==> config.mk <==
export PLATFORM = ihp-sg13g2
export DESIGN_NAME = hermes_local_inject_arbiter
export DESIGN_NICKNAME = d
export VERILOG_FILES = /design/src/rtl/hermes_local_inject_arbiter.sv
export SDC_FILE = /design/constraint.sdc
export NUM_CORES = 1
export LEC_CHECK = 0
export ABC_AREA = 1
export BUFFER_PORTS_ARGS = -buffer_cell sg13g2_buf_4
export CORE_UTILIZATION = 47
export DETAILED_ROUTE_END_ITERATION = 10
export PLACE_DENSITY = 0.83
export SLEW_MARGIN = 0
export SYNTH_ARGS = -nofsm -noshare
export SYNTH_HDL_FRONTEND = slang
export SYNTH_SLANG_ARGS = --single-unit
==> constraint.sdc <==
create_clock -name clk_i -period 1.76 [get_ports clk_i]
set_clock_uncertainty 0.05 [all_clocks]
set_input_delay 0.176 -clock clk_i [delete_from_list [all_inputs] [get_ports clk_i]]
set_output_delay 0.176 -clock clk_i [all_outputs]
set_load 0.02 [all_outputs]
==> src/rtl/hermes_local_inject_arbiter.sv <==
// ---------------------------------------------------------------------------
// hermes_local_inject_arbiter
//
// Shares one HermesNoC router local input port among NUM_REQ injectors.
// Round-robin arbitration at packet granularity: once a requester is granted
// it owns the port from its header flit through its last payload flit, so
// packets never interleave. Flits pass through combinationally (no added
// pipeline stage); the only overhead is one arbitration cycle per packet.
//
// Packet format: header flit, size flit S, then S payload flits.
//
// Ports
//   clk_i         clock
//   rst_ni        synchronous active-low reset
//   req_rx_i      per-requester flit valid
//   req_data_i    per-requester flit (unpacked array)
//   req_credit_o  per-requester flit accept (only the owner ever sees one)
//   rx_o          flit valid to router local port
//   data_o        flit to router local port
//   credit_i      router local credit (space available)
//   grant_o       one-hot current owner, 0 when idle
//   busy_o        a packet is currently owned
//
// States
//   state     | meaning
//   ----------+-------------------------------------------------------------
//   S_IDLE    | no owner; pick next requester at/after rr_ptr (bubble cycle)
//   S_HEADER  | owner granted, waiting for header flit transfer
//   S_SIZE    | waiting for size flit transfer; loads payload count
//   S_PAYLOAD | forwarding payload flits until the count reaches zero
// ---------------------------------------------------------------------------
module hermes_local_inject_arbiter #(
    parameter int NUM_REQ    = 4,
    parameter int FLIT_WIDTH = 32,
    parameter int SIZE_WIDTH = 16
) (
    input  logic                  clk_i,
    input  logic                  rst_ni,
    input  logic [NUM_REQ-1:0]    req_rx_i,
    input  logic [FLIT_WIDTH-1:0] req_data_i [NUM_REQ],
    output logic [NUM_REQ-1:0]    req_credit_o,
    output logic                  rx_o,
    output logic [FLIT_WIDTH-1:0] data_o,
    input  logic                  credit_i,
    output logic [NUM_REQ-1:0]    grant_o,
    output logic                  busy_o
);

    localparam int IDX_W = (NUM_REQ > 1) ? $clog2(NUM_REQ) : 1;

    typedef enum logic [1:0] {
        S_IDLE    = 2'd0,
        S_HEADER  = 2'd1,
        S_SIZE    = 2'd2,
        S_PAYLOAD = 2'd3
    } state_e;

    state_e                state_q, state_d;
    logic [IDX_W-1:0]      grant_idx_q, grant_idx_d;
    logic [IDX_W-1:0]      rr_ptr_q, rr_ptr_d;
    logic [SIZE_WIDTH-1:0] remaining_q, remaining_d;

    logic                  pick_valid;
    logic [IDX_W-1:0]      pick_idx;
    logic [IDX_W-1:0]      next_ptr;
    logic                  xfer;

    // Round-robin pick: scan offsets from the highest down so the requester
    // closest to rr_ptr (smallest offset) is the last one written and wins.
    // One extra bit keeps rr_ptr+offset from overflowing before the wrap.
    always_comb begin
        logic [IDX_W:0]   cand;
        logic [IDX_W-1:0] cand_idx;
        pick_valid = 1'b0;
        pick_idx   = '0;
        cand       = '0;
        cand_idx   = '0;
        for (int k = NUM_REQ - 1; k >= 0; k--) begin
            cand = {1'b0, rr_ptr_q} + (IDX_W+1)'(k);
            if (cand >= (IDX_W+1)'(NUM_REQ)) begin
                cand = cand - (IDX_W+1)'(NUM_REQ);
            end
            cand_idx = cand[IDX_W-1:0];
            if (req_rx_i[cand_idx]) begin
                pick_valid = 1'b1;
                pick_idx   = cand_idx;
            end
        end
    end

    assign next_ptr = (grant_idx_q == IDX_W'(NUM_REQ - 1)) ? '0
                                                           : grant_idx_q + IDX_W'(1);

    always_comb begin
        state_d      = state_q;
        grant_idx_d  = grant_idx_q;
        rr_ptr_d     = rr_ptr_q;
        remaining_d  = remaining_q;
        rx_o         = 1'b0;
        data_o       = '0;
        req_credit_o = '0;
        grant_o      = '0;
        busy_o       = 1'b0;
        xfer         = 1'b0;

        if (state_q != S_IDLE) begin
            rx_o                      = req_rx_i[grant_idx_q];
            data_o                    = req_data_i[grant_idx_q];
            req_credit_o[grant_idx_q] = credit_i;
            grant_o[grant_idx_q]      = 1'b1;
            busy_o                    = 1'b1;
            xfer                      = req_rx_i[grant_idx_q] & credit_i;
        end

        case (state_q)
            S_IDLE: begin
                if (pick_valid) begin
                    grant_idx_d = pick_idx;
                    state_d     = S_HEADER;
                end
            end
            S_HEADER: begin
                if (xfer) begin
                    state_d = S_SIZE;
                end
            end
            S_SIZE: begin
                if (xfer) begin
                    // Only the low SIZE_WIDTH bits count; upper bits just pass through.
                    remaining_d = data_o[SIZE_WIDTH-1:0];
                    if (data_o[SIZE_WIDTH-1:0] == '0) begin
                        state_d  = S_IDLE;
                        rr_ptr_d = next_ptr;
                    end else begin
                        state_d = S_PAYLOAD;
                    end
                end
            end
            S_PAYLOAD: begin
                if (xfer) begin
                    remaining_d = remaining_q - SIZE_WIDTH'(1);
                    if (remaining_q == SIZE_WIDTH'(1)) begin
                        state_d  = S_IDLE;
                        rr_ptr_d = next_ptr;
                    end
                end
            end
            default: begin
                state_d = S_IDLE;
            end
        endcase
    end

    always_ff @(posedge clk_i) begin
        if (!rst_ni) begin
            state_q     <= S_IDLE;
            grant_idx_q <= '0;
            rr_ptr_q    <= '0;
            remaining_q <= '0;
        end else begin
            state_q     <= state_d;
            grant_idx_q <= grant_idx_d;
            rr_ptr_q    <= rr_ptr_d;
            remaining_q <= remaining_d;
        end
    end

endmodule
==> flow_summary.toml, run 1 <==
[power]
p_leak_nw = 201
irDropWorstVdd_mv = 5.69
power.density_nw_per_um2 = 456

[worst_setup_path]
crit_fanout = 8
endpoint_kind = "flip-flop"
crit_path_start_kind = "flip-flop"
worstPathArrival_ns = 1.65
crit_required_ns = 1.78
regToRegSetupSlack_ns = 0.13
path_class = "flip-flop to flip-flop"
timing.rr.start = "grant_idx_q[1]"
r2r_end = "rr_ptr_q[0]"
worstRegToRegCells = 14

[cells_and_area]
num-fill-cells = 475
final_core_utilization = 0.776
fin_nets = 810
syn_to_final_growth_pct = 61.6
antennaDiodeCount = 0
layout-drive-gt1-share = 0.311

[synthesis]
netlist.area_leader.share = 0.229
synth_most_common_cell = "nand2_1"
yosysWarnings = 1
synth_compound_area_frac = 0.247
ys_seq_area_frac = 0.229
ys_ff_latch = 22
syn_avg_cell_area_um2 = 10.6
synth.distinct_cells = 30
synthXorXnorAreaFrac = 0.00308
synth_simple_gate_area_frac = 0.415
yosys.area.top_type = "dfrbpq_1"
synth_commonest_cells = "nand2_1, nor2_1, a21oi_1"
netlist_area_um2 = 4710
ys.flop_type = "dfrbpq_1"
synth_cells = 446
synth_area_leaders = "dfrbpq_1, nand2_1, nor2_1"
synth_comb_area_leader = "simple AND/OR/NAND/NOR gates"
synth.area.mux_share = 0

[min_path]
min-delay-start = "rst_ni"
hp-class = "primary input to flip-flop"
hold_depth = 3
hold_path_end = "remaining_q[10]"

[die]
die_x_um = 135
num_rows = 26
start_util = 0.480
num_io_pins = 177
coreArea_um2 = 9810
die_area_um2 = 18300
n_tap_cell = 0
die_h_um = 135

[sta]
finalSetupViolCount = 0
tightest_slew_ns = 0.240
fin_crit_sh = 0.923
slew_viol_final = 0
rsz0062_at_grt = "false"
max_freq_mhz = 615
fanout_violations = 0
finalSetupTns_ns = 0
fin_crit_ns = 1.63
slew_headroom = 0.904
holdWs_ns = 0.0978
finalHoldViolCount = 0

[clock_tree]
cts_tree = "done"
cts_made_buffers = 5
clk_latency_ns = 0.19
htreeDepth = 2
cts-root-buf = "buf_4"
clock_path_buffers = 2
clk_pin_slew_ns = 0.05
clock_sinks = 22
postCtsHoldBufs = 0

[global_route]
grt_pass1_wl_mm = 25.3
antenna_found_initial = 0
grt_max_degree = 9
track_usage = 0.124
grt_overflow = 0
grt_pass1_vias = 3731

[route]
wl_per_cell_um = 25.5
dr.first_iter.drc_count = 343
via_per_inst = 5.76
drc_errors = 0
vias = 3886
drt-pass1-iter-count = 4
antenna_left = 0
drt-total-wl_mm = 17.2

[place]
post-dp-hpwl_mm = 15.2
portBuffers = 176
place.gp.congestion = 0.547

[run]
cap_violations = 0

[outcome]
status = "finished clean"
## final cells by class
type	instances	area [um^2]	area share
Clock inverter	2	10.9	0.00143
Inverter	29	171	0.0224
Timing Repair Buffer	230	2990	0.392
Clock buffer	5	72.6	0.00954
Sequential cell	22	1080	0.142
Tie cell	22	160	0.0210
Multi-Input combinational cell	365	3130	0.411
## kinds of logic after synthesis
group	after synthesis
AOI/OAI and AO/OA	119
xor gates and xnor gates	1
buffers and inverters	58
DFF	22
other	1
and+or+nand+nor	245
## stage by stage
stage | std cells | power [W] | worst slack [ns] | area (um^2)
global route | 675 | 0.00370 | 0.0215 | 7610
detailed placement | 665 | 0.00321 | 0.0631 | 7490
CTS | 672 | 0.00344 | 0.0343 | 7580
global placement | 665 | 0.00317 | 0.128 | 7490
floorplan | 467 | 0.00215 | 0.305 | 4860
finish | 675 | 0.00347 | 0.135 | 7610
## critical path, cell delays in order, from the launching register on
cell and delay, ns:
dfrbpq_2 0.23, buf_1 0.12, buf_1 0.15, nand3_1 0.07, nand2_1 0.06, nor2_1 0.16, nor2_1 0.09, nor2_1 0.12
nand2_1 0.07, nor2_1 0.07, nand2_1 0.07, nand2_2 0.06, nand2_2 0.06, nand2b_1 0.05, nor2b_2 0.10
## worst max path at each step
stage / from / endpoint / slack (ns) / cells past startpoint
2_1_floorplan: grant_idx_q[1] / rr_ptr_q[0] / 0.30 / 15
3_3_place_gp: grant_idx_q[0] / rr_ptr_q[1] / 0.13 / 14
3_5_place_dp: grant_idx_q[0] / remaining_q[8] / 0.06 / 11
4_1_cts: grant_idx_q[0] / remaining_q[8] / 0.03 / 11
5_1_grt: grant_idx_q[1] / rr_ptr_q[1] / 0.02 / 14
6_report: grant_idx_q[1] / rr_ptr_q[0] / 0.13 / 14
## what timing repair did
item | CTS | global route
setup endpoints to repair | 0 | 32
setup buffers | 0 | 3
gates resized for setup | 0 | 7
## placed cells by master (no fill, tap or decap), drive strengths merged
cell / instances
nand3: 27
nand2b: 6
nor2: 68
nor4: 2
a22oi: 36
a21o: 2
and3: 1
nand3b: 1
dfrbpq: 22
inv: 31
buf: 235
tiehi: 22
a21oi: 51
or3: 1
and2: 3
nand4: 3
nand2: 116
xnor2: 1
nor2b: 4
nor3: 13
o21ai: 30
## power by group
group          switching (W)  internal, W
Sequential         0.0000581     0.000758
Combinational        0.00138      0.00103
Clock               0.000123     0.000108
## state kept, by name, summed over array words and instances, names as in the netlist
| register | flops |
|---|---|
| remaining_q | 16 |
| grant_idx_q | 2 |
| rr_ptr_q | 2 |
| state_q | 2 |
## layer usage
metal	part of all wire	global-route usage	routed length (um)
Metal2	0.50	0.318	8650
Metal3	0.45	0.192	7700
Metal4	0.051	0.000776	872
Metal5	0	0	0
(Power assumes the default switching activity.)
==> run 2: changes to the inputs <==
--- a/config.mk
+++ b/config.mk
@@ -7,9 +7,11 @@
 export LEC_CHECK = 0
 export ABC_AREA = 1
 export BUFFER_PORTS_ARGS = -buffer_cell sg13g2_buf_4
-export CORE_UTILIZATION = 47
+export CELL_PAD_IN_SITES_DETAIL_PLACEMENT = 1
+export CELL_PAD_IN_SITES_GLOBAL_PLACEMENT = 1
+export CORE_UTILIZATION = 32
 export DETAILED_ROUTE_END_ITERATION = 10
-export PLACE_DENSITY = 0.83
+export PLACE_DENSITY_LB_ADDON = 0.1
 export SLEW_MARGIN = 0
 export SYNTH_ARGS = -nofsm -noshare
 export SYNTH_HDL_FRONTEND = slang
==> run 2 against run 1 <==
Clock power about the same. Flip-flop and latch count unchanged. Critical path depth down 7. Maximum frequency is 0.42% lower. Largest cell class unchanged. Combinational power about the same. Register-to-register slack improved by 0.04 ns. Highest routed layer unchanged. Clock-buffer cell count unchanged. Final cell count is 1.0% lower. Sequential share of layout area is 0.099 points higher.
==> flow_summary.toml, run 2 (synthesis results as in run 1) <==
[clock_tree]
clk_latency_ns = 0.20
cts_tree = "done"
clock_sinks = 22
clk_pin_slew_ns = 0.05
cts_made_buffers = 5
cts-root-buf = "buf_4"
postCtsHoldBufs = 0
clock_path_buffers = 2
htreeDepth = 2

[worst_setup_path]
regToRegSetupSlack_ns = 0.17
r2r_end = "remaining_q[0]"
crit_required_ns = 1.53
cp-startpoint = "state_q[0]"
worstRegToRegCells = 11
endpoint = "data_o[24]"
crit_fanout = 8
crit_chain = "nor2_1 > buf_1 > buf_1 > buf_2 > buf_1 > a21oi_1 > buf_4"
crit_path_start_kind = "flip-flop"
path_class = "flip-flop to output pin"
critPathMaxStageDelay_ns = 0.25
endpoint_kind = "output pin"
worstPathArrival_ns = 1.41
timing.rr.start = "grant_idx_q[1]"
cpMostUsedCell = "buf_1"
slowest_stage = "dfrbpq_1"

[route]
drc_errors = 0
vias = 3666
dr_wl_metal3_mm = 8.89
dr.first_iter.drc_count = 155
drt-pass1-iter-count = 4
metal4_length_um = 349
via_per_inst = 5.49
antenna_left = 0
drt-metal2-wl_mm = 9.40
wl_per_cell_um = 27.9
drt-total-wl_mm = 18.6

[die]
die_area_um2 = 24400
die_h_um = 156
start_util = 0.332
num_io_pins = 177
coreArea_um2 = 14200
num_rows = 31
n_tap_cell = 0
die_x_um = 156

[sta]
tightest_slew_ns = 0.198
finalSetupViolCount = 0
fanout_violations = 0
finalSetupTns_ns = 0
max_freq_mhz = 613
fin_crit_ns = 1.63
finalHoldViolCount = 0
slew_viol_final = 0
rsz0062_at_grt = "false"
slew_headroom = 0.921
setup_slack_ns = 0.128
fin_crit_sh = 0.927

[place]
placed_cell_area_um2 = 7430
place.gp.congestion = 0.478
post-dp-hpwl_mm = 16.7
portBuffers = 176
place_ws_ns = 0.0590

[power]
fin_total_pwr_w = 0.00344
p_sw_w = 0.00156
p_leak_nw = 395
irDropWorstVdd_mv = 5.63
pwr-share-comb = 0.696
internal-power_w = 0.00188
swShare = 0.454
power_frac_seq = 0.237
power.share.clock = 0.067
power.density_nw_per_um2 = 455

[cells_and_area]
num-fill-cells = 1117
top_register = "remaining_q"
multiInputGateArea_um2 = 3130
largest_reg_flops = 16
antennaDiodeCount = 0
layout_common_cells = "buf_4, nand2_1, nor2_1, a21oi_1, a22oi_1"
finalInstanceArea_um2 = 7560
final_core_utilization = 0.533
layout-drive-gt1-share = 0.323
syn_to_final_growth_pct = 60.5
seq_area_um2 = 1080
fin_nets = 803
final_common_cell = "buf_4"

[global_route]
antenna_found_initial = 0
grt_overflow = 0
grt_max_degree = 9
track_usage = 0.0996
grt_pass1_wl_mm = 27.3
grt_pass1_vias = 3859

[outcome]
status = "finished clean"

[min_path]
hp-class = "primary input to flip-flop"

[run]
cap_violations = 0
run 2: repair_timing:
action                                  4_1_cts  5_1_grt
resized for setup                             3       13
cloned                                        0        0
pin swaps                                     0        1
endpoints found under the setup margin       11       28
setup buffers                                 0        2
run 2: metrics by stage:
step,hold WS (ns),cells
CTS,0.100,666
finish,0.0992,668
floorplan,0.225,467
detailed placement,0.250,659
global route,0.100,668
global placement,0.251,659
run 2: final cells by class:
| cell class | instances | share of cell area |
|---|---|---|
| Clock buffer | 5 | 0.00960 |
| Clock inverter | 2 | 0.00144 |
| Timing Repair Buffer | 223 | 0.388 |
| Multi-Input combinational cell | 365 | 0.415 |
| Sequential cell | 22 | 0.143 |
| Tie cell | 22 | 0.0211 |
| Inverter | 29 | 0.0223 |
run 2: per-layer routing:
layer	vias to the layer above	GRT usage	share of wire
Metal1	1940	-	-
Metal2	1672	0.243	0.50
Metal3	54	0.163	0.48
Metal4	0	0	0.019
Metal5	-	0	0
run 2: worst min path at each step:
stage	from	end	cells past startpoint	slack (ns)
final	rst_ni	remaining_q[0]	3	0.1
after detailed placement	remaining_q[7]	remaining_q[7]	2	0.25
after global placement	remaining_q[7]	remaining_q[7]	2	0.25
after floorplan	remaining_q[7]	remaining_q[7]	2	0.22
after global routing	rst_ni	remaining_q[3]	3	0.10
after CTS	rst_ni	remaining_q[3]	3	0.10
run 2: power groups by stage:
stage / registers [W] / logic [W] / clock network (W)
finish: 0.000813 / 0.00239 / 0.000231
global route: 0.000821 / 0.00263 / 0.000253
CTS: 0.000808 / 0.00238 / 0.000230
detailed placement: 0.000818 / 0.00237 / 0
global placement: 0.000813 / 0.00232 / 0
floorplan: 0.000788 / 0.00137 / 0
run 2: worst max-delay path: cells and delay by family (launching register included):
kind,cells,cell delay (ns)
buffers and inverters,5,0.71
DFF,1,0.25
AOI/OAI and AO/OA,1,0.08
and+or+nand+nor,1,0.15
==> run 3: changes to the inputs <==
==> constraint.sdc (replaced) <==
create_clock -name clk_i -period 1.76 [get_ports clk_i]
set_clock_uncertainty 0.05 [all_clocks]
set_input_delay 0.176 -clock clk_i [delete_from_list [all_inputs] [get_ports clk_i]]
set_output_delay 0.176 -clock clk_i [all_outputs]
set_load 0.005 [all_outputs]
==> run 3 against run 2 <==
Combinational power is 8.8% lower. Clock-buffer cell count stayed put. Non-clock buffer count is 2 lower. First-iteration DRC count is 1.3% lower. Sequential power is 0.5% lower. Critical path type unchanged. Register-to-register slack better by 0.02 ns. Largest cell class unchanged. Clock power is 2% lower. Maximum frequency hardly changed. Setup slack hardly changed. Cell area is 0.38% higher.
==> flow_summary.toml, run 3 (synthesis results as in run 1) <==
[clock_tree]
htreeDepth = 2
clock_sinks = 22
cts-root-buf = "buf_4"
cts_tree = "done"
cts_made_buffers = 5
postCtsHoldBufs = 0
clk_pin_slew_ns = 0.04
clock_path_buffers = 2
cts_setup_buffers = 0
clk_latency_ns = 0.20

[die]
die_area_um2 = 24400
die_x_um = 156
die_h_um = 156
num_io_pins = 177
num_rows = 31
coreArea_um2 = 14200
start_util = 0.332
n_tap_cell = 0

[sta]
finalSetupViolCount = 0
tightest_slew_ns = 0.240
slew_headroom = 0.904
finalHoldViolCount = 0
finalSetupTns_ns = 0
fin_crit_ns = 1.63
slew_viol_final = 0
fin_crit_sh = 0.927
setup_slack_ns = 0.128
fanout_violations = 0
max_freq_mhz = 613
rsz0062_at_grt = "true"

[cells_and_area]
top_register = "remaining_q"
fin_nets = 801
layout-drive-gt1-share = 0.335
num-fill-cells = 1107
final_common_cell = "buf_4"
antennaDiodeCount = 0
seq_area_um2 = 1080
syn_to_final_growth_pct = 61.1
multiInputGateArea_um2 = 3150
instances_no_fill = 666
layout_common_cells = "buf_4, nand2_1, nor2_1, a21oi_1, a22oi_1"
final_core_utilization = 0.535
finalInstanceArea_um2 = 7590
largest_reg_flops = 16

[worst_setup_path]
crit_chain = "nor2_1 > buf_1 > buf_1 > buf_1 > buf_1 > a21oi_1 > buf_4"
cp_top_family = "buffers and inverters"
worstPathArrival_ns = 1.41
path_buf_inv = 5
cpMostUsedCell = "buf_1"
slowest_stage = "dfrbpq_1"
endpoint_kind = "output pin"
crit_fanout = 8
critPathMaxStageDelay_ns = 0.24
path_class = "flip-flop to output pin"
crit_required_ns = 1.53
crit_path_start_kind = "flip-flop"

[global_route]
grt_max_degree = 9
gr-usage-metal4 = 0
grt_pass1_wl_mm = 26.7
antenna_found_initial = 0
grt_pass1_vias = 3790
grt_overflow = 0
track_usage = 0.0963
use_metal2 = 0.229
use_metal3 = 0.163
busiest_layer = "Metal2"

[route]
vias = 3622
drt-total-wl_mm = 18.3
via_per_inst = 5.44
drt-metal2-wl_mm = 9.20
dr_wl_metal3_mm = 8.94
wl_per_cell_um = 27.5
drc_errors = 0
antenna_left = 0
metal4_length_um = 196
drt-pass1-iter-count = 4
dr.first_iter.drc_count = 153

[place]
place_ws_ns = 0.0859
portBuffers = 176
place.gp.congestion = 0.477
post-dp-hpwl_mm = 16.3
placed_cell_area_um2 = 7430
place_inst = 659

[min_path]
hp-class = "primary input to flip-flop"

[power]
power.density_nw_per_um2 = 423
p_leak_nw = 393
irDropWorstVdd_mv = 23.7

[run]
cap_violations = 0

[outcome]
status = "finished clean"
run 3: path summary, 6_finish.rpt:
check	from	end	slack [ns]	cells past startpoint
setup / recovery	state_q[0]	data_o[22]	0.13	7
hold / removal	rst_ni	remaining_q[0]	0.11	3
setup reg to reg	grant_idx_q[0]	remaining_q[5]	0.19	10
hold reg to reg	remaining_q[11]	remaining_q[11]	0.27	2
run 3: final cells by class:
type	count	share of cell area
flip-flops and latches	22	0.142
tie cells	22	0.0210
repair buffers	221	0.388
clock buffers	5	0.00956
clock inverters	2	0.00143
multi-input cells	365	0.415
inverters	29	0.0225
run 3: stage by stage:
step	hold slack, ns	power (W)
2_1_floorplan	0.225	0.00193
3_3_place_gp	0.243	0.00291
3_5_place_dp	0.259	0.00295
4_1_cts	0.0960	0.00320
5_1_grt	0.0945	0.00348
6_report	0.106	0.00321
run 3: where the power goes:
part	internal [W]	total, W	switching [W]
registers	0.000758	0.000809	0.0000511
logic	0.00101	0.00218	0.00116
clock network	0.000108	0.000227	0.000118
total	0.00188	0.00321	0.00133
run 3: routing by layer:
metal / vias to the layer above / share of wire
Metal3: 39 / 0.49
Metal2: 1644 / 0.50
Metal1: 1939 / -
Metal4: 0 / 0.011
Metal5: - / 0
run 3: timing repair:
action | in CTS | in global routing
pin swaps | 0 | 1
endpoints found under the setup margin | 10 | 25
resized for setup | 5 | 21
run 3: worst register-to-register path: stages (launching register included):
cell,delay (ns)
dfrbpq_2,0.25
inv_4,0.06
nor2_2,0.15
a22oi_1,0.11
and2_1,0.11
nor3_2,0.11
nand2_2,0.15
buf_2,0.16
buf_1,0.14
a21oi_1,0.11
nor2_1,0.05
